<file path="src/rtl/divisor_secuencial_if.sv">
// rtl/divisor_secuencial_if.sv - init/done handshake and operand/result bundle for the sequential divider
//
// Signals:
//   init  start request, sampled only while the divider is idle
//   DV    unsigned dividend, captured on the accept edge
//   DR    unsigned divisor, captured on the accept edge
//   quot  quotient of the last operation (registered)
//   rem   remainder of the last operation (registered)
//   done  one-cycle completion pulse (registered)
//   busy  high while the divider is not idle
//   div0  divide-by-zero flag of the last operation (registered)
// The master modport is the requester; the slave modport is the divider.
interface divisor_secuencial_if #(
    parameter int WIDTH = 3
);
    logic             init;
    logic [WIDTH-1:0] DV;
    logic [WIDTH-1:0] DR;
    logic [WIDTH-1:0] quot;
    logic [WIDTH-1:0] rem;
    logic             done;
    logic             busy;
    logic             div0;

    modport master (
        output init, DV, DR,
        input  quot, rem, done, busy, div0
    );

    modport slave (
        input  init, DV, DR,
        output quot, rem, done, busy, div0
    );
endinterface

</file>
<file path="src/rtl/divisor_secuencial.sv">
// rtl/divisor_secuencial.sv - sequential restoring shift-subtract divider with init/done handshake
//
// Ports:
//   clk  clock, all state changes on the rising edge
//   rst  synchronous reset, active-high, highest priority
//   bus  divisor_secuencial_if slave modport (init, DV, DR in; quot, rem, done, busy, div0 out)
//
// One quotient bit is produced per SHIFT/SUB pair, so a normal division takes
// 2*WIDTH+1 edges from accept to the visible done pulse. A zero divisor skips
// the iteration entirely and reports quot = all ones, rem = dividend.
module divisor_secuencial #(
    parameter int WIDTH = 3
) (
    input  logic                 clk,
    input  logic                 rst,
    divisor_secuencial_if.slave  bus
);

    localparam int CW = $clog2(WIDTH + 1);

    typedef enum logic [1:0] {
        IDLE,
        SHIFT,
        SUB,
        END1
    } state_t;

    state_t           state;
    logic [WIDTH:0]   a;      // partial remainder, one guard bit above the divisor width
    logic [WIDTH-1:0] q;      // dividend shifting out, quotient bits shifting in
    logic [WIDTH-1:0] m;      // captured divisor
    logic [CW-1:0]    cnt;    // quotient bits still to produce

    logic [WIDTH:0]   m_ext;
    logic             a_ge_m;

    assign m_ext  = {1'b0, m};
    assign a_ge_m = (a >= m_ext);

    // busy decodes the state only, so it is the one output not registered
    assign bus.busy = (state != IDLE);

    always_ff @(posedge clk) begin
        if (rst) begin
            state    <= IDLE;
            a        <= '0;
            q        <= '0;
            m        <= '0;
            cnt      <= '0;
            bus.quot <= '0;
            bus.rem  <= '0;
            bus.done <= 1'b0;
            bus.div0 <= 1'b0;
        end else begin
            // done is only raised by the END1 edge, so it lasts exactly one cycle
            bus.done <= 1'b0;
            case (state)
                IDLE: begin
                    if (bus.init) begin
                        a   <= '0;
                        q   <= bus.DV;
                        m   <= bus.DR;
                        cnt <= CW'(WIDTH);
                        if (bus.DR == '0) begin
                            bus.div0 <= 1'b1;
                            state    <= END1;
                        end else begin
                            bus.div0 <= 1'b0;
                            state    <= SHIFT;
                        end
                    end
                end
                SHIFT: begin
                    {a, q} <= {a[WIDTH-1:0], q, 1'b0};
                    state  <= SUB;
                end
                SUB: begin
                    // restoring step: only commit the subtraction when it does not go negative
                    if (a_ge_m) begin
                        a    <= a - m_ext;
                        q[0] <= 1'b1;
                    end
                    cnt <= cnt - CW'(1);
                    if (cnt == CW'(1)) begin
                        state <= END1;
                    end else begin
                        state <= SHIFT;
                    end
                end
                END1: begin
                    if (bus.div0) begin
                        // the untouched dividend is still sitting in q
                        bus.quot <= '1;
                        bus.rem  <= q;
                    end else begin
                        bus.quot <= q;
                        bus.rem  <= a[WIDTH-1:0];
                    end
                    bus.done <= 1'b1;
                    state    <= IDLE;
                end
                default: state <= IDLE;
            endcase
        end
    end

endmodule

</file>
<file path="src/flat_wrapper.sv">
// flat-port wrapper written by rule: the top's interface ports become plain ports
module divisor_secuencial_flat 
#(
    parameter int WIDTH = 3
)
  (clk, rst, bus_init, bus_DV, bus_DR, bus_quot, bus_rem, bus_done, bus_busy, bus_div0);
  divisor_secuencial_if #(.WIDTH(WIDTH)) bus_i ();
  input  logic clk;
  input  logic rst;
  input wire logic [$bits(bus_i.init)-1:0] bus_init;
  input wire logic [$bits(bus_i.DV)-1:0] bus_DV;
  input wire logic [$bits(bus_i.DR)-1:0] bus_DR;
  output wire logic [$bits(bus_i.quot)-1:0] bus_quot;
  output wire logic [$bits(bus_i.rem)-1:0] bus_rem;
  output wire logic [$bits(bus_i.done)-1:0] bus_done;
  output wire logic [$bits(bus_i.busy)-1:0] bus_busy;
  output wire logic [$bits(bus_i.div0)-1:0] bus_div0;
  assign bus_i.init = bus_init;
  assign bus_i.DV = bus_DV;
  assign bus_i.DR = bus_DR;
  assign bus_quot = bus_i.quot;
  assign bus_rem = bus_i.rem;
  assign bus_done = bus_i.done;
  assign bus_busy = bus_i.busy;
  assign bus_div0 = bus_i.div0;
  divisor_secuencial #(.WIDTH(WIDTH)) u_core (.clk(clk), .rst(rst), .bus(bus_i));
endmodule
</file>
<file path="config.mk">
export PLATFORM = asap7
export DESIGN_NAME = divisor_secuencial_flat
export DESIGN_NICKNAME = d
export VERILOG_FILES = /design/src/rtl/divisor_secuencial_if.sv /design/src/rtl/divisor_secuencial.sv /design/src/flat_wrapper.sv
export SDC_FILE = /design/constraint.sdc
export NUM_CORES = 1
export LEC_CHECK = 0
export ABC_AREA = 0
export ABC_CLOCK_PERIOD_IN_PS = 225
export BUFFER_PORTS_ARGS = -buffer_cell BUFx2_ASAP7_75t_R
export CAP_MARGIN = 20
export CELL_PAD_IN_SITES_DETAIL_PLACEMENT = 0
export CELL_PAD_IN_SITES_GLOBAL_PLACEMENT = 1
export CORE_MARGIN = 3
export CORE_UTILIZATION = 45
export CORNER = BC
export DETAILED_ROUTE_END_ITERATION = 8
export PLACE_DENSITY = 0.79
export SYNTH_ARGS = -nofsm -noshare
export SYNTH_HDL_FRONTEND = slang
export SYNTH_SLANG_ARGS = --single-unit
</file>
<file path="constraint.sdc">
# times in ps, capacitances in fF
create_clock -name clk -period 225 [get_ports clk]
set_input_delay 0 -clock clk [delete_from_list [all_inputs] [get_ports clk]]
set_output_delay 0 -clock clk [all_outputs]
set_load 5 [all_outputs]
</file>
<file path="asap7_excerpts/config.mk">
# Some lines of asap7/config.mk
# The design's config.mk overrides what is set with ?=.
export DONT_USE_CELLS          = *x1p*_ASAP7* *xp*_ASAP7*
export DONT_USE_CELLS          += SDF* ICG*
export IO_PLACER_H             ?= M4
export IO_PLACER_V             ?= M5
export PLACE_DENSITY ?= 0.60
export MIN_ROUTING_LAYER       ?= M2
export MIN_CLK_ROUTING_LAYER   ?= M4
export MAX_ROUTING_LAYER       ?= M7
</file>
<file path="asap7_excerpts/tech.lef">
# Some lines of asap7/lef/asap7_tech_1x_201209.lef
LAYER M1
  TYPE ROUTING ;
  DIRECTION VERTICAL ;
  PITCH 0.036 ;
  WIDTH 0.018 ;
END M1
LAYER M2
  TYPE ROUTING ;
  DIRECTION HORIZONTAL ;
  WIDTH 0.018 ;
  PITCH 0.045 0.036 ;
END M2
LAYER M3
  TYPE ROUTING ;
  DIRECTION VERTICAL ;
  PITCH 0.036 ;
  WIDTH 0.018 ;
END M3
LAYER M4
  TYPE ROUTING ;
  DIRECTION HORIZONTAL ;
  PITCH 0.048 ;
  WIDTH 0.024 ;
END M4
LAYER M5
  TYPE ROUTING ;
  DIRECTION VERTICAL ;
  PITCH 0.048 ;
  WIDTH 0.024 ;
END M5
LAYER M6
  TYPE ROUTING ;
  DIRECTION HORIZONTAL ;
  PITCH 0.064 ;
  WIDTH 0.032 ;
END M6
LAYER M7
  TYPE ROUTING ;
  DIRECTION VERTICAL ;
  PITCH 0.064 ;
  WIDTH 0.032 ;
  TYPE ROUTING ;
  DIRECTION VERTICAL ;
END M7
# Some lines of asap7/lef/asap7sc7p5t_28_R_1x_220121a.lef
SITE asap7sc7p5t
  CLASS CORE ;
  SIZE 0.054 BY 0.270 ;
END asap7sc7p5t
</file>
<file path="asap7_excerpts/setRC.tcl">
# Some lines of asap7/setRC.tcl
# Resistance in kohm and capacitance in fF, per um of wire. Final timing uses extracted values instead.
set_layer_rc -layer M2 -resistance 4.62311E-02 -capacitance 1.84542E-01
set_layer_rc -layer M3 -resistance 3.63251E-02 -capacitance 1.53955E-01
set_layer_rc -layer M4 -resistance 2.03083E-02 -capacitance 1.89434E-01
set_layer_rc -layer M5 -resistance 1.93005E-02 -capacitance 1.71593E-01
set_layer_rc -layer M6 -resistance 1.18619E-02 -capacitance 1.76146E-01
set_layer_rc -layer M7 -resistance 1.25311E-02 -capacitance 1.47030E-01
set_wire_rc -signal -resistance 3.23151E-02 -capacitance 1.73323E-01
set_wire_rc -clock -resistance 5.13971E-02 -capacitance 1.44549E-01
</file>
<file path="asap7_excerpts/cells.lib">
/* Excerpt of the cell library that the flow read, with its values unchanged. It holds, for a
   selection of cell families, the type with the most instances after synthesis of run 1. It also
   covers part of the worst setup path after synthesis of run 1. Some of that path's arcs have their
   delay table, with only the index points near the path's slews and loads. Of an arc's conditions,
   only those that set its delay on the path are kept. All files have the units and conditions of
   the first. Other cells, attributes and tables are omitted. */
/* asap7/lib/NLDM/asap7sc7p5t_AO_RVT_FF_nldm_211120.lib.gz */
library (asap7sc7p5t_AO_RVT_FF_nldm_211120) {
  delay_model : table_lookup;
  capacitive_load_unit (1,ff);
  leakage_power_unit : "1pW";
  time_unit : "1ps";
  voltage_unit : "1V";
  input_threshold_pct_fall : 50;
  input_threshold_pct_rise : 50;
  nom_temperature : 0;
  nom_voltage : 0.77;
  output_threshold_pct_fall : 50;
  output_threshold_pct_rise : 50;
  slew_lower_threshold_pct_fall : 10;
  slew_lower_threshold_pct_rise : 10;
  slew_upper_threshold_pct_fall : 90;
  slew_upper_threshold_pct_rise : 90;
  operating_conditions (PVT_0P77V_0C) {
    process : 1;
    temperature : 0;
    voltage : 0.77;
  }
  lu_table_template (delay_template_7x7_x1) {
    variable_1 : input_net_transition;
    variable_2 : total_output_net_capacitance;
  }
  cell (AO21x1_ASAP7_75t_R) {
    area : 0.08748;
    pin (Y) {
      direction : output;
      function : "(A1 * A2) + (B)";
      timing () {
        related_pin : "A1";
        timing_sense : positive_unate;
        timing_type : combinational;
        cell_fall (delay_template_7x7_x1) {
          index_1 ("20, 40");
          index_2 ("0.72, 1.44");
          values ( \
            "18.6259, 20.8265", \
            "22.8343, 25.0844" \
          );
        }
      }
    }
    pin (A1) {
      direction : input;
      capacitance : 0.620008;
    }
    pin (A2) {
      direction : input;
      capacitance : 0.634173;
    }
    pin (B) {
      direction : input;
      capacitance : 0.634463;
    }
  }
  cell (AOI211x1_ASAP7_75t_R) {
    area : 0.17496;
    leakage_power () {
      value : 49.4074;
    }
    pin (Y) {
      direction : output;
      function : "(!A1 * !B * !C) + (!A2 * !B * !C)";
    }
    pin (A1) {
      direction : input;
      capacitance : 0.91577;
    }
    pin (A2) {
      direction : input;
      capacitance : 0.997;
    }
    pin (B) {
      direction : input;
      capacitance : 0.975073;
    }
    pin (C) {
      direction : input;
      capacitance : 1.05968;
    }
  }
}
/* asap7/lib/NLDM/asap7sc7p5t_INVBUF_RVT_FF_nldm_220122.lib.gz */
library (asap7sc7p5t_INVBUF_RVT_FF_nldm_211120) {
  lu_table_template (delay_template_7x7_x1) {
    variable_1 : input_net_transition;
    variable_2 : total_output_net_capacitance;
  }
  cell (INVx1_ASAP7_75t_R) {
    area : 0.04374;
    leakage_power () {
      value : 32.6162;
    }
    pin (Y) {
      direction : output;
      function : "!A";
    }
    pin (A) {
      direction : input;
      capacitance : 0.683716;
    }
  }
  cell (INVx4_ASAP7_75t_R) {
    area : 0.08748;
    pin (Y) {
      direction : output;
      function : "!A";
      timing () {
        related_pin : "A";
        timing_sense : negative_unate;
        timing_type : combinational;
        cell_fall (delay_template_7x7_x1) {
          index_1 ("10, 20, 40");
          index_2 ("2.88, 5.76, 11.52");
          values ( \
            "5.67323, 7.83062, 11.2904", \
            "7.1301, 9.94438, 14.2799", \
            "8.92144, 12.7233, 18.5092" \
          );
        }
      }
    }
    pin (A) {
      direction : input;
      capacitance : 2.5933;
    }
  }
}
/* asap7/lib/NLDM/asap7sc7p5t_OA_RVT_FF_nldm_211120.lib.gz */
library (asap7sc7p5t_OA_RVT_FF_nldm_211120) {
  lu_table_template (delay_template_7x7_x1) {
    variable_1 : input_net_transition;
    variable_2 : total_output_net_capacitance;
  }
  cell (OA211x2_ASAP7_75t_R) {
    area : 0.11664;
    leakage_power () {
      value : 109.87;
    }
    pin (Y) {
      direction : output;
      function : "(A1 * B * C) + (A2 * B * C)";
      timing () {
        related_pin : "B";
        timing_sense : positive_unate;
        timing_type : combinational;
        when : "(A1 * A2 * C)";
        cell_fall (delay_template_7x7_x1) {
          index_1 ("5, 10");
          index_2 ("1.44, 2.88");
          values ( \
            "25.5709, 28.4498", \
            "27.1545, 30.0301" \
          );
        }
      }
      timing () {
        related_pin : "C";
        timing_sense : positive_unate;
        timing_type : combinational;
        when : "(A1 * A2 * B)";
        cell_fall (delay_template_7x7_x1) {
          index_1 ("10, 20");
          index_2 ("1.44, 2.88");
          values ( \
            "28.6706, 31.5883", \
            "31.9513, 34.8739" \
          );
        }
      }
    }
    pin (A1) {
      direction : input;
      capacitance : 0.541166;
    }
    pin (A2) {
      direction : input;
      capacitance : 0.570419;
    }
    pin (B) {
      direction : input;
      capacitance : 0.437017;
    }
    pin (C) {
      direction : input;
      capacitance : 0.447261;
    }
  }
}
/* asap7/lib/NLDM/asap7sc7p5t_SIMPLE_RVT_FF_nldm_211120.lib.gz */
library (asap7sc7p5t_SIMPLE_RVT_FF_nldm_250407) {
  lu_table_template (delay_template_7x7) {
    variable_1 : input_net_transition;
    variable_2 : total_output_net_capacitance;
  }
  cell (OR5x2_ASAP7_75t_R) {
    area : 0.13122;
    pin (Y) {
      direction : output;
      function : "(A) + (B) + (C) + (D) + (E)";
      timing () {
        related_pin : "E";
        timing_sense : positive_unate;
        timing_type : combinational;
        cell_fall (delay_template_7x7) {
          index_1 ("10, 20");
          index_2 ("2.88, 5.76");
          values ( \
            "43.2119, 48.9314", \
            "44.6497, 50.3752" \
          );
        }
      }
    }
    pin (A) {
      direction : input;
      capacitance : 0.567263;
    }
    pin (B) {
      direction : input;
      capacitance : 0.522543;
    }
    pin (C) {
      direction : input;
      capacitance : 0.520554;
    }
    pin (D) {
      direction : input;
      capacitance : 0.52043;
    }
    pin (E) {
      direction : input;
      capacitance : 0.562403;
    }
  }
}
/* asap7/lib/NLDM/asap7sc7p5t_SEQ_RVT_FF_nldm_220123.lib */
library (asap7sc7p5t_SEQ_RVT_FF_nldm_220123) {
  lu_table_template (delay_template_7x7) {
    variable_1 : input_net_transition;
    variable_2 : total_output_net_capacitance;
  }
  cell (DFFHQNx1_ASAP7_75t_R) {
    area : 0.2916;
    leakage_power () {
      value : 150.698;
    }
    pin (QN) {
      direction : output;
      function : "IQN";
      timing () {
        related_pin : "CLK";
        timing_sense : non_unate;
        timing_type : rising_edge;
        cell_rise (delay_template_7x7) {
          index_1 ("5, 10, 20");
          index_2 ("2.88, 5.76, 11.52");
          values ( \
            "42.5329, 51.6495, 67.6078", \
            "44.0722, 53.2093, 69.1807", \
            "46.6707, 55.7888, 71.7458" \
          );
        }
      }
    }
    pin (CLK) {
      direction : input;
      capacitance : 0.52201;
    }
    pin (D) {
      direction : input;
      capacitance : 0.62135;
    }
    ff (IQN,IQNN) {
      clocked_on : "CLK";
      next_state : "!D";
    }
  }
}
</file>
**Word level (Yosys, flattened, before mapping)**

Cells that the tools add are included.

- Add/sub/neg operators: 2
- $lt $le $gt $ge: 1
- Equal/unequal tests: 6
- Muxes and demuxes: 17
- Reductions and logical operators: 10

Operators by type and width:

| operator | count |
|---|---|
| $pmux W4 S3 | 1 |
| $mux W3 | 3 |
| $mux W2 | 4 |
| $mux W4 | 2 |
| $pmux W2 S2 | 2 |
| $pmux W2 S4 | 1 |
| $reduce_and A2 Y1 | 3 |
| $reduce_bool A2 Y1 | 3 |
| $eq A2 B1 Y1 const B | 2 |
| $eq A2 B2 Y1 const B | 2 |
| $ge A4 B3 Y1 | 1 |
| $sub A4 B3 Y4 | 1 |
| $logic_not A3 Y1 | 1 |
| $mux W1 | 3 |
| $pmux W1 S3 | 1 |
| $reduce_and A3 Y1 | 1 |
| $reduce_bool A3 Y1 | 1 |
| $logic_not A2 Y1 | 1 |
| $ne A2 B1 Y1 const B | 1 |
| $ne A2 B2 Y1 const B | 1 |
| $sub A2 B1 Y2 const B | 1 |

- Register bits: 22
- Bits of input ports: 9
- Output and inout bits: 9
- Word-level logic and storage cells: 46

**Logic depth before layout (Yosys ltp)**

Gate-level depths: netlist of run 1.

- Word-level depth: 4
- Mapped depth: 7
- Depth with buffers taken out: 7

**Worst setup path before layout of run 1**

No wires, ideal clock.

- Path type: flip-flop to flip-flop
- Start point: register u_core.a[1]
- End point: register u_core.a[2]
- Setup time: 10.1 ps
- Arrival time: 174.3 ps
- Data required time: 214.9 ps
- Path slack: 40.6 ps
- Cell stages (with the launch flop): 6
- Cell sequence: DFFHQNx1 > INVx4 > OA211x2 > OR5x2 > AO21x1 > OA211x2

- Cells in the longest elaborated chain, start to end: 3

RTL lines:

| element | RTL line | RTL |
|---|---|---|
| start: declaration | divisor_secuencial.sv:29 | `logic [WIDTH:0] a;` |
| start signal: assignment | divisor_secuencial.sv:74 | `{a, q} <= {a[WIDTH-1:0], q, 1'b0};` |
| start signal: assignment | divisor_secuencial.sv:80 | `a <= a - m_ext;` |
| $sub A4 B3 Y4 or $ge A4 B3 Y1 (tied branches) | divisor_secuencial.sv:80, divisor_secuencial.sv:38 |  |
| $mux W4 or $ne A2 B1 Y1 (tied branches) | n/a |  |
| $pmux W4 S3 or $reduce_and A3 Y1 (tied branches) | n/a |  |

Parallel ways exist; a longest one is shown, timed or not. The select of a mux whose other input is x is not followed.
A chain may end at the register's enable or synchronous reset.

**Final worst setup path of run 1**

- Start point: register u_core.a[1]
- End point: register u_core.q[0]

- Cells in the longest elaborated chain, start to end: 3

RTL lines:

| element | RTL line | RTL |
|---|---|---|
| $ge A4 B3 Y1 | divisor_secuencial.sv:38 | `assign a_ge_m = (a >= m_ext);` |
| $ne A2 B1 Y1 (no line) | n/a |  |
| $reduce_and A3 Y1 (no line) | n/a |  |
| end signal: assignment | divisor_secuencial.sv:61 | `q <= bus.DV;` |
| end signal: assignment | divisor_secuencial.sv:74 |  |
| end: declaration | divisor_secuencial.sv:30 | `logic [WIDTH-1:0] q;` |

No other way between the ends.

**Cells and area after synthesis of run 1, for the excerpt's cell types**

Instances and area:

| library cell | count | area of all instances (um^2) |
|---|---|---|
| DFFHQNx1 | 22 | 6.415 |
| INVx1 | 21 | 0.919 |
| AOI211x1 | 10 | 1.750 |
| OA211x2 | 10 | 1.166 |
| AO21x1 | 4 | 0.350 |
| OR5x2 | 1 | 0.131 |
| INVx4 | 1 | 0.087 |
| other types (22) | 58 | 6.109 |
| total | 127 | 16.927 |

**Slew, load and delay along the worst setup path after synthesis of run 1**

No wires, ideal clock.

- Path type: flip-flop to flip-flop
- Launch clock arrival: 0.0 ps

Arcs:

| library cell | timing arc | transitions | input transition (ps) | fanout | load capacitance (fF) | arc delay (ps) |
|---|---|---|---|---|---|---|
| DFFHQNx1 | CLK->QN | rise->rise | 0.0 | 4 | 5.25 | 48.5 |
| INVx4 | A->Y | rise->fall | 39.1 | 3 | 3.26 | 9.3 |
| OA211x2 | C->Y | fall->fall | 11.9 | 2 | 1.20 | 28.8 |
| OR5x2 | E->Y | fall->fall | 10.7 | 4 | 3.95 | 45.4 |
| AO21x1 | A1->Y | fall->fall | 20.8 | 1 | 0.43 | 17.9 |
| OA211x2 | B->Y | fall->fall | 6.2 | 1 | 0.62 | 24.3 |

- Arrival time: 174.3 ps
- Data required time: 214.9 ps
- Path slack: 40.6 ps

==> results.md, run 1 <==
Yosys:
- The number of register bits inferred by synthesis is 22.
- The cell area that synthesis handed to floorplanning was 16.93 µm².
- The synthesized area per cell is 0.1333 µm².
- Sequential elements use 37.90% of the synthesized area.
- The synthesized-area fraction occupied by ao, oa, aoi and oai cells is 29.72%.
- The synthesized instance count is 127.
- The synthesized netlist net count is 137.
- The combinational family with the most area after synthesis is compound AO/OA/AOI/OAI gates.
- The parity-gate share of the synthesized area counting xor and xnor cells is 2.842%.
- The number of distinct library cells after synthesis is 29.
- The adder-cell share of the synthesized area is 1.206%.
- After Yosys synthesis, and, or, nand and nor cells account for 20.24% of the synthesized area.
- For this run, the number of Yosys warnings is 1.

Power and ir drop:
- In this run switching power makes up 31.72% of total power.
- Internal power comes to 232.1 µW.
- The worst supply voltage drop on vdd is 4.429 mV.
- The switching power is 107.8 µW.
- The clock network accounts for 20.5% of the total power.
- The share of total power dissipated in combinational logic is 27.3%.
- The static power due to leakage is 0.01165 µW.
- Sequential cells burn 52.2% of the power.
- The cell area power density is 16630 mW/mm².

GRT:
- The total routing usage reported by global routing is 2.754%.
- The number of global-route vias before repair was 1116.
- The global-route wire length before repair is 539 µm.
- After global routing the overflow that remains totals 0.
- The largest net degree at the start of global routing is 14.

Drt:
- The sum of M4 wire segment lengths after detailed routing is 29 µm.
- The number of remaining DRC errors is 0.
- The total M3 wirelength after detailed routing is 152 µm.
- The count of nets left with antenna violations after detail routing is 0.
- The pre-antenna-repair detailed-routing pass consisted of 2 iterations.
- In the final routing, the length of wire on M2 measures 138 µm.
- The via count is 1225.
- Dividing the detail-routed wire length by the instance count gives 1.685 µm.
- The number of DRC markers in iteration 0 is 37.
- The wire length after detailed routing is 337 µm.
- In the routed layout, each cell is associated on average with a via count of 6.125.
- The top routing layer in use is M5.

Clocking:
- The post-CTS setup-driven buffer insertion count is 0.
- In this run, post-CTS repair resized a total of 0 instances.
- The tree built by TritonCTS fans out to 22 sinks.
- The clock insertion delay at the later pin of the skew report is 36 ps.
- The number of buffers inserted during clock tree synthesis is 3.
- In this run the clock root is driven by a BUFx2.
- After clock tree synthesis, the clock-pin slew on the worst setup and hold paths is 29 ps.
- CTS built an H-tree with a depth of 1.
- The CTS tree is built.
- The maximum root-to-sink buffer count is 2.

Floorplanning:
- The initial utilization of the core area, before any placement, comes to 48.92%.
- The area of the core is 34.60 µm².
- The die extent in y is 12.13 µm.
- The number of placement rows is 21.
- The die outline area is 147.2 µm².
- Pin placement for this block handled 18 I/O pins.
- In this run the horizontal extent of the chip is 12.13 µm.

Placed design:
- The placed wire-length estimate is 262.7 µm.
- The pre-CTS worst setup slack is 35.53 ps.
- After detailed placement, the total cell area comes to 19.20 µm².
- The weighted congestion reported at the end of routability-driven placement is 0.4724.
- In this run the tool buffered the top-level ports with 17 buffer cells.

Worst hold path:
- The type of the worst min-delay path is in -> reg.

STA:
- The worst path uses 84.21% of the clock period.
- In the final timing run, aggregate negative setup slack is 0 ps.
- Setup violations remaining at the end of the flow were counted as 0.
- The worst pin sits at a relative slew slack of 77.76%.
- At the pin with the least slew margin, the transition time is 71.16 ps.
- The highest clock rate is 5.278 GHz.
- The hold violation total from the final report is 0.
- The worst clock skew is 2.540 ps.
- The minimum clock period after layout is 189.5 ps.
- The count of final max-slew check failures is 0.
- Setup repair after global routing left no endpoint under its margin.
- Once routing completed, OpenROAD measured the worst setup slack at 35.52 ps.

Final layout:
- The library cells used most frequently in the layout, excluding fill and tap cells, are 33 x BUFx2, 22 x DFFHQNx1, 21 x INVx1.
- The post-route netlist has 43.67% of its cells at a drive strength greater than 1.
- The finished cells cover 20.44 µm².
- After the last flow step, the layout net total stands at 169.
- The antenna diode count is 0.
- Compared with the post-synthesis result, the final layout area differs by 20.76%.
- Leaving out fill and tap cells, the most frequent cell in the layout is BUFx2.

Worst setup path:
- The critical path arrival is 229 ps.
- By startpoint and endpoint, the worst setup path is classified as reg -> reg.
- The worst-path maximum fanout is 4.
- Data on the critical path is required at its endpoint by 265 ps.
- STA classifies the critical path endpoint as a flip-flop.
- The kind of start point of the critical path is a flip-flop.

Flow run:
- Max-cap violations in this run came to 0.

Run status:
- The flow ran to the end, and the final reports show no timing, DRC or antenna violations.
-- synth_stat cells (all sizes together) --
library cell	count	area (µm²)
INV	22	1.006
OR5	1	0.1312
OA21	3	0.3062
AND2	4	0.3499
AOI21	1	0.1166
OR3	2	0.2187
NAND2	10	0.9331
DFFHQN	22	6.415
OAI21	1	0.1166
AND4	1	0.1021
BUF	5	0.3645
OR4	2	0.2041
AO32	1	0.1166
NOR2	4	0.3499
OAI22	1	0.1458
OA222	1	0.1750
AO21	4	0.3499
AO221	2	0.2916
OA211	10	1.166
AND3	7	0.6124
OR2	6	0.5249
OA22	2	0.2916
XNOR2	3	0.4811
FA	1	0.2041
AOI221	1	0.2041
AOI211	10	1.750
-- state kept, by name, summed over array words and instances (netlist names) --
signal	count
u_core.m	3
u_core.state	2
u_core.bus.div0	1
u_core.cnt	2
u_core.q	3
u_core.a	4
u_core.bus.done	1
u_core.bus.quot	3
u_core.bus.rem	3
-- metrics by stage --
step / hold slack (ps) / utilization [%] / std cells / total power [µW]
after floorplan: 9.565 / - / 127 / 256.7
after global placement: 24.46 / 55.50 / 183 / 269.7
after detailed placement: 24.57 / 55.50 / 183 / 270.5
after CTS: 1.073 / 59.08 / 200 / 341.5
after global routing: 2.926 / 59.08 / 200 / 348.6
final: 1.935 / 59.08 / 200 / 340.0
-- final cells by class --
cell class	instances	area, µm²
Fill cell	190	14.16
Tap cell	42	1.225
Inverter	22	1.006
Clock buffer	3	0.2187
Timing Repair Buffer	32	2.362
Sequential cell	22	6.415
Multi-Input combinational cell	78	9.142
Clock inverter	1	0.07290
-- power by group through the flow --
| stage | clock, µW | sequential (µW) | combinational (µW) |
|---|---|---|---|
| finish | 69.8 | 178 | 92.7 |
| global route | 73.3 | 179 | 96.8 |
| CTS | 71.0 | 178 | 93.0 |
| detailed placement | 0 | 183 | 87.2 |
| global placement | 0 | 183 | 86.6 |
| floorplan | 0 | 179 | 77.4 |
-- path summary, 6_finish.rpt --
check	start	end	slack (ps)	cells past startpoint
worst max-delay path	u_core.a[1]	u_core.q[0]	36	6
worst min-delay path	bus_DR[0]	u_core.bus.div0	2	5
worst max register to register	u_core.a[1]	u_core.q[0]	36	6
worst min register to register	u_core.cnt[0]	u_core.cnt[0]	40	1
-- cell families after synthesis --
group | Yosys count
compound gates | 37
simple gates | 37
buf+inv | 27
flops | 22
xor+xnor | 3
fa+ha+maj | 1
-- per-layer routing --
metal,track usage [%],vias up
M5,0.9227,0
M2,5.762,663
M1,-,502
M6,0,0
M7,0,-
M4,1.682,13
M3,5.128,47
-- worst max-delay path, cell delays in order (launching register included) --
cell and delay [ps]:
DFFHQNx1 57, INVx4 10, OA211x2 29, OR5x2 46, NAND2x2 17, AOI221x1 14
BUFx2 19
-- what timing repair did --
action	in CTS	in global routing
setup endpoints to repair	0	0
endpoints found under the hold margin	16	0
hold buffers	13	0
No activity file was read; power rests on OpenSTA's default activity.
==> run 2: changes to the inputs <==
- ABC_CLOCK_PERIOD_IN_PS: 225 -> 166
- CORE_UTILIZATION: 45 -> 40
- PLACE_DENSITY: 0.79 -> 0.74
- clock period: 225 -> 166 ps (I/O delays scaled with it)
==> run 2 against run 1 <==
  * The run now ends with negative setup slack unresolved
  * Total power is 44% higher
  * Via count is 2.3% higher
  * Largest cell class unchanged
  * Clock skew is 0.95 ps higher
  * Cell area is 7.8% higher
  * Non-clock buffer count is 15 higher
  * Critical path type unchanged
  * Sequential share of layout area is 2.2 points lower
  * Flip-flop and latch count stayed put
  * Critical endpoint is now u_core.a[0]
==> results.md, run 2 (synthesized netlist as in run 1, its figures left out) <==
Run status:
- The run finished, with violations left.
- The final reports fail on negative setup slack.

Power and ir drop:
- The worst supply voltage drop on vdd is 5.295 mV (+20%).
- The cell area power density is 22160 mW/mm² (+33%).
- The power after layout was 488.6 µW (+44%).
- The static power due to leakage was 0.01347 µW (+16%).

Clocking:
- The clock insertion delay at the later pin of the skew report is 36 ps (about the same).
- The number of buffers inserted during clock tree synthesis was 3 (unchanged).
- The CTS tree is built.
- The cell sitting at the root of the clock tree is a BUFx2.
- The CTS H-tree depth is 1 (unchanged).
- The maximum root-to-sink buffer count came to 2 (unchanged).
- The post-CTS setup-driven buffer insertion count is 0 (unchanged).
- The clock slew seen by the registers of the worst setup and hold paths is 29 ps (about the same).
- The total clock sinks came to 22 (unchanged).

Worst setup path:
- The number of cells traversed by the worst register-to-register path is 6 (unchanged).
- STA classifies the critical path endpoint as a flip-flop.
- The type of the worst setup path is reg -> reg.
- The critical path arrival is 202 ps (-28 ps).
- The data required time at the worst endpoint is 189 ps (-76 ps).
- The worst-path maximum fanout is 3 (-1).
- STA classifies the critical path startpoint as a flip-flop.

STA:
- The worst max-slew margin expressed relative to the limit is 84.43% (+6.7 points).
- The minimum clock period after layout is 178.6 ps (-10.89 ps).
- Setup repair after global routing could not meet its margin everywhere.
- The worst clock skew is 3.491 ps (+0.9511 ps).
- The slew at the pin closest to its max-slew limit was 49.84 ps (-21.33 ps).
- The total of endpoints with negative setup slack in the final report is 3 (+3).
- The final period utilization was 107.6% (+23 points).
- The count of final max-slew check failures is 0 (unchanged).
- The final worst slack is -12.59 ps (-48.11 ps).
- The hold violation total from the final report is 0 (unchanged).
- The highest clock rate is 5.599 GHz (+6.1%).
- The setup TNS after final layout is -26.31 ps (-26.31 ps).

GRT:
- The total global routing overflow is 0 (unchanged).
- The global-route M4 utilization was 1.553% (-0.13 points).
- The total routing usage reported by global routing is 2.720% (-0.033 points).
- The global-route wire length before repair is 552 µm (+2.4%).
- The largest net degree at the start of global routing is 16 (+2).
- The layer with the highest usage after global routing is M2.
- The number of global-route vias before repair is 1211 (+8.5%).
- The M3 demand-to-capacity share in global routing is 5.273% (+0.14 points).
- The M2 usage in global routing is 5.297% (-0.46 points).

Drt:
- The number of DRC markers in iteration 0 is 28 (-24%).
- The via count is 1253 (+2.3%).
- The number of remaining DRC errors was 0 (unchanged).
- The detailed-route wire length per cell is 1.521 µm (-9.8%).
- The count of nets left with antenna violations after detail routing is 0 (unchanged).
- The average via count per standard cell is 5.721 (-6.6%).
- The total iterations of the first detailed-routing run is 3 (+1).
- The wire length after detailed routing is 333 µm (-1.2%).

Floorplanning:
- The boundary pin count is 18 (unchanged).
- The number of placement rows came to 23 (+9.5%).
- The area of the core is 40.24 µm² (+16%).
- The die width is 12.51 µm (+3.1%).
- The die extent in y came to 12.51 µm (+3.1%).
- The die outline area is 156.4 µm² (+6.2%).
- The starting density of the core was 42.06% (-6.9 points).

Final layout:
- The design area is 22.05 µm² (+7.8%).
- The count of placed standard cells in the final layout, fillers left out is 219 (+9.5%).
- The net count of the finished layout came to 184 (+8.9%).
- The leading cell type in the layout, fill and taps excluded is BUFx2.
- The share of layout cells above drive strength 1 is 49.71% (+6.0 points).
- In the layout the commonest cells are 34 x BUFx2, 21 x DFFHQNx1, 20 x INVx1.
- The area growth from synthesis to final layout is 30.24%.
- Counting flops per register, the top entry is u_core.a.
- The number of fillers in the final layout is 234 (+23%).
- The flip-flop count of the largest register, all copies and words added is 4 (unchanged).
- The antenna diode count came to 0 (unchanged).

Placed design:
- The total instance count after detailed placement is 201 (+9.8%).
- The placement-stage cell area is 20.67 µm² (+7.7%).
- The weighted congestion reported at the end of routability-driven placement is 0.4635 (-1.9%).
- The port buffer count is 17 (unchanged).
- The placed wire-length estimate is 269.3 µm (+2.5%).
- The pre-CTS worst setup slack is -8.646 ps (-44.18 ps).

Worst hold path:
- The hold-critical path depth is 4 (-1).
- The worst hold path belongs to the class in -> reg.

Flow run:
- The max-capacitance violation count is 0 (unchanged).
[run 2: layout make-up]
class,count,area (µm²),share of cell area [%]
well taps,46,1.341,6.085
inverters,22,1.021,4.630
flip-flops and latches,22,6.430,29.17
multi-input cells,78,9.142,41.47
clock buffers,4,0.3353,1.521
repair buffers,47,3.776,17.13
[run 2: per-stage QoR]
step	hold WS (ps)	utilization, %
detailed placement	22.95	51.38
CTS	4.529	54.75
finish	4.593	54.78
global placement	23.19	51.38
global route	5.976	54.78
floorplan	9.565	-
[run 2: critical path: stages (launching register included)]
cell and delay [ps]:
DFFHQNx2 50, INVx4 8, OA222x2 24, OR5x2 45
BUFx3 17, AND3x1 12, AOI211x1 10
[run 2: final timing paths]
| check | from | slack (ps) | endpoint |
|---|---|---|---|
| max | u_core.a[1] | -13 | u_core.a[0] |
| min | rst | 5 | u_core.a[3] |
| max reg2reg | u_core.a[1] | -13 | u_core.a[0] |
| min reg2reg | u_core.cnt[0] | 40 | u_core.cnt[0] |
[run 2: what timing repair did]
action,CTS,global route
resized for setup,0,1
endpoints found under the setup margin,3,3
endpoints found under the hold margin,18,0
hold buffers,14,0
pin swaps,3,0
cloned,0,0
[run 2: report_power, final]
part	total, µW	internal, µW	switching (µW)
clock network	102	39.1	62.6
registers	234	220	14.2
logic	153	83.0	69.7
total	489	342	147
[run 2: routing by layer]
metal / share of wire (%) / wire length, µm / up-vias
M7: 0 / 0 / -
M6: 0 / 0 / 0
M5: 6.3 / 21 / 0
M4: 9.0 / 30 / 16
M3: 48 / 159 / 47
M2: 37 / 122 / 658
M1: - / - / 532
==> run 3: changes to the inputs <==
- RECOVER_POWER: default -> 25
==> run 3 against run 2 <==
  * The run still ends with negative setup slack unresolved
  * First-iteration DRC count is the same
  * Highest routed layer unchanged
  * Critical path type unchanged
  * Worst setup slack gained 0.089 ps
  * Clock power is essentially flat
  * Flip-flop and latch count is the same
  * Utilization is essentially flat
==> results.md, run 3 (synthesized netlist as in run 1, its figures left out) <==
STA:
- Setup repair after global routing could not meet its margin everywhere.
- The hold violation total from the final report is 0 (unchanged).
- The final worst slack is -12.50 ps (+0.08950 ps).
- The final-layout worst hold slack is 4.589 ps (-0.003210 ps).
- The worst clock skew is 3.433 ps (-0.05769 ps).
- The highest clock rate is 5.602 GHz (about the same).
- The final period utilization was 107.5% (about the same).
- The total of endpoints with negative setup slack in the final report was 3 (unchanged).
- The minimum clock period after layout is 178.5 ps (-0.08950 ps).
- The count of final max-slew check failures is 0 (unchanged).
- The slew at the pin closest to its max-slew limit came to 49.29 ps (-0.5455 ps).
- The worst max-slew margin expressed relative to the limit is 84.60% (+0.17 points).

Drt:
- The average via count per standard cell is 5.699 (-0.40%).
- The via count is 1248 (-0.40%).
- The sum of M4 wire segment lengths after detailed routing is 30 µm (unchanged).
- The total iterations of the first detailed-routing run was 3 (unchanged).
- The number of DRC markers in iteration 0 is 28 (unchanged).
- The wire length after detailed routing is 332 µm (-0.30%).
- The detailed-route wire length per cell is 1.516 µm (-0.30%).
- The count of nets left with antenna violations after detail routing is 0 (unchanged).
- The wire length on M2 came to 122 µm (unchanged).
- The total M3 wirelength after detailed routing is 158 µm (-0.63%).
- The number of remaining DRC errors is 0 (unchanged).

Final layout:
- The leading cell type in the layout, fill and taps excluded is BUFx2.
- The antenna diode count came to 0 (unchanged).
- The area growth from synthesis to final layout is 30.15% (about the same).
- The register bank with the most flops is u_core.a.
- The share of layout cells above drive strength 1 is 49.71% (unchanged).
- The top cell types in the final layout, fill and taps aside, are 35 x BUFx2, 21 x DFFHQNx1, 20 x INVx1.
- The flip-flop count of the largest register, all copies and words added came to 4 (unchanged).
- The design area was 22.03 µm² (about the same).
- The count of placed standard cells in the final layout, fillers left out is 219 (unchanged).
- The number of fillers in the final layout was 234 (unchanged).
- The net count of the finished layout is 184 (unchanged).
- The final standard cell utilization of the core is 54.75% (about the same).

Placed design:
- The port buffer count came to 17 (unchanged).
- The placed wire-length estimate is 269.3 µm (unchanged).
- The total instance count after detailed placement is 201 (unchanged).
- The weighted congestion reported at the end of routability-driven placement is 0.4635 (unchanged).
- The pre-CTS worst setup slack was -8.646 ps (unchanged).
- The placement-stage cell area is 20.67 µm² (unchanged).

Worst setup path:
- The number of buffers and inverters on the critical path was 2 (unchanged).
- The worst register-to-register path ends at u_core.a[0].
- STA classifies the critical path endpoint as a flip-flop.
- STA classifies the critical path startpoint as a flip-flop.
- The critical path arrival is 202 ps (about the same).
- The worst-path maximum fanout is 3 (unchanged).
- The delay of the slowest critical-path stage is 50 ps (about the same).
- The number of cells traversed by the worst register-to-register path is 6 (unchanged).
- The cell family with the largest share of critical-path delay is simple AND/OR/NAND/NOR gates.
- The data required time at the worst endpoint came to 189 ps (about the same).
- The critical path is of the reg -> reg type.
- The start point of the critical path is u_core.a[1].
- The reg-to-reg startpoint is u_core.a[1].
- The setup slack of the most critical reg-to-reg path was -13 ps (about the same).
- The critical path goes through INVx4, OA222x2, OR5x2, BUFx3, AND3x1, AOI211x1.
- The largest individual stage delay along the critical path comes from the cell DFFHQNx2.

Floorplanning:
- The starting density of the core was 42.06% (unchanged).
- The boundary pin count was 18 (unchanged).
- The die width was 12.51 µm (unchanged).
- The number of placement rows is 23 (unchanged).
- The die outline area is 156.4 µm² (unchanged).
- The die extent in y is 12.51 µm (unchanged).
- The area of the core came to 40.24 µm² (unchanged).

Worst hold path:
- The end point of the most critical hold path is u_core.a[3].
- The worst hold path belongs to the class in -> reg.
- The hold-critical path depth is 4 (unchanged).
- The worst hold path begins at rst.

Power and ir drop:
- The cell area power density is 22160 mW/mm² (about the same).
- The worst supply voltage drop on vdd is 5.285 mV (-0.19%).
- The static power due to leakage is 0.01343 µW (-0.30%).

GRT:
- The total routing usage reported by global routing is 2.720% (unchanged).
- The global-route wire length before repair is 552 µm (unchanged).
- The largest net degree at the start of global routing was 16 (unchanged).
- The total global routing overflow was 0 (unchanged).
- The number of global-route vias before repair is 1211 (unchanged).

Run status:
- The final reports fail on negative setup slack.
- The flow ran to the end, but the final reports show violations.

Clocking:
- The post-CTS setup-driven buffer insertion count is 0 (unchanged).
- The CTS H-tree depth is 1 (unchanged).
- The number of buffers inserted during clock tree synthesis is 3 (unchanged).
- The clock tree root driver cell is BUFx2.
- The clock insertion delay at the later pin of the skew report was 36 ps (about the same).
- The clock slew seen by the registers of the worst setup and hold paths came to 28 ps (about the same).
- The maximum root-to-sink buffer count came to 2 (unchanged).
- The CTS tree is built.
- The total clock sinks is 22 (unchanged).

Flow run:
- The max-capacitance violation count is 0 (unchanged).
## run 3: changes by cell type in the layout (fill, tap and decap cells not counted)
cell   delta
BUFx2     +1
BUFx3     -1
## run 3: worst max-delay path by stage
| stage | endpoint | slack [ps] | cells after the start |
|---|---|---|---|
| after floorplan | u_core.a[2] | -11 | 5 |
| after global placement | u_core.a[2] | -7 | 5 |
| after detailed placement | u_core.a[2] | -9 | 5 |
| after CTS | u_core.a[0] | -12 | 6 |
| after global routing | u_core.a[0] | -15 | 6 |
| final | u_core.a[0] | -13 | 6 |
## run 3: cell type report
type	count	area (µm²)	share of cell area, %
inverter	22	1.021	4.633
clock buffer	4	0.3353	1.522
multi-input combinational	78	9.142	41.50
sequential	22	6.430	29.19
tap	46	1.341	6.089
timing repair buffer	47	3.762	17.07
## run 3: timing repair
item / 4_1_cts / 5_1_grt
pin swaps: 3 / 0
gates cloned: 0 / 0
hold buffers: 14 / 0
gates resized for setup: 0 / 1
endpoints found under the hold margin: 18 / 0
setup endpoints to repair: 3 / 3
## run 3: metal layers
metal	vias to the layer above	GRT usage, %	share of wire, %
M1	532	-	-
M2	655	5.297	37
M3	45	5.273	48
M4	16	1.553	9.0
M5	0	1.159	6.3
M6	0	0	0
M7	-	0	0
## run 3: power by group
| group | switching (µW) | internal [µW] | leakage, µW |
|---|---|---|---|
| combinational | 69.7 | 82.7 | 0.00960 |
| sequential | 14.2 | 220 | 0.00361 |
| clock | 62.5 | 39.1 | 0.000217 |
## run 3: worst reg2reg max path: stages, from the launching register on
cell and delay, ps:
DFFHQNx2 50, INVx4 8, OA222x2 24, OR5x2 45, BUFx3 18, AND3x1 12
AOI211x1 10
## run 3: stage by stage
stage	total power [µW]	TNS (ps)
6_report	488.1	-26.21
2_1_floorplan	348.4	-12.74
3_3_place_gp	385.0	-20.68
4_1_cts	491.1	-25.50
5_1_grt	504.7	-38.83
3_5_place_dp	386.5	-24.34
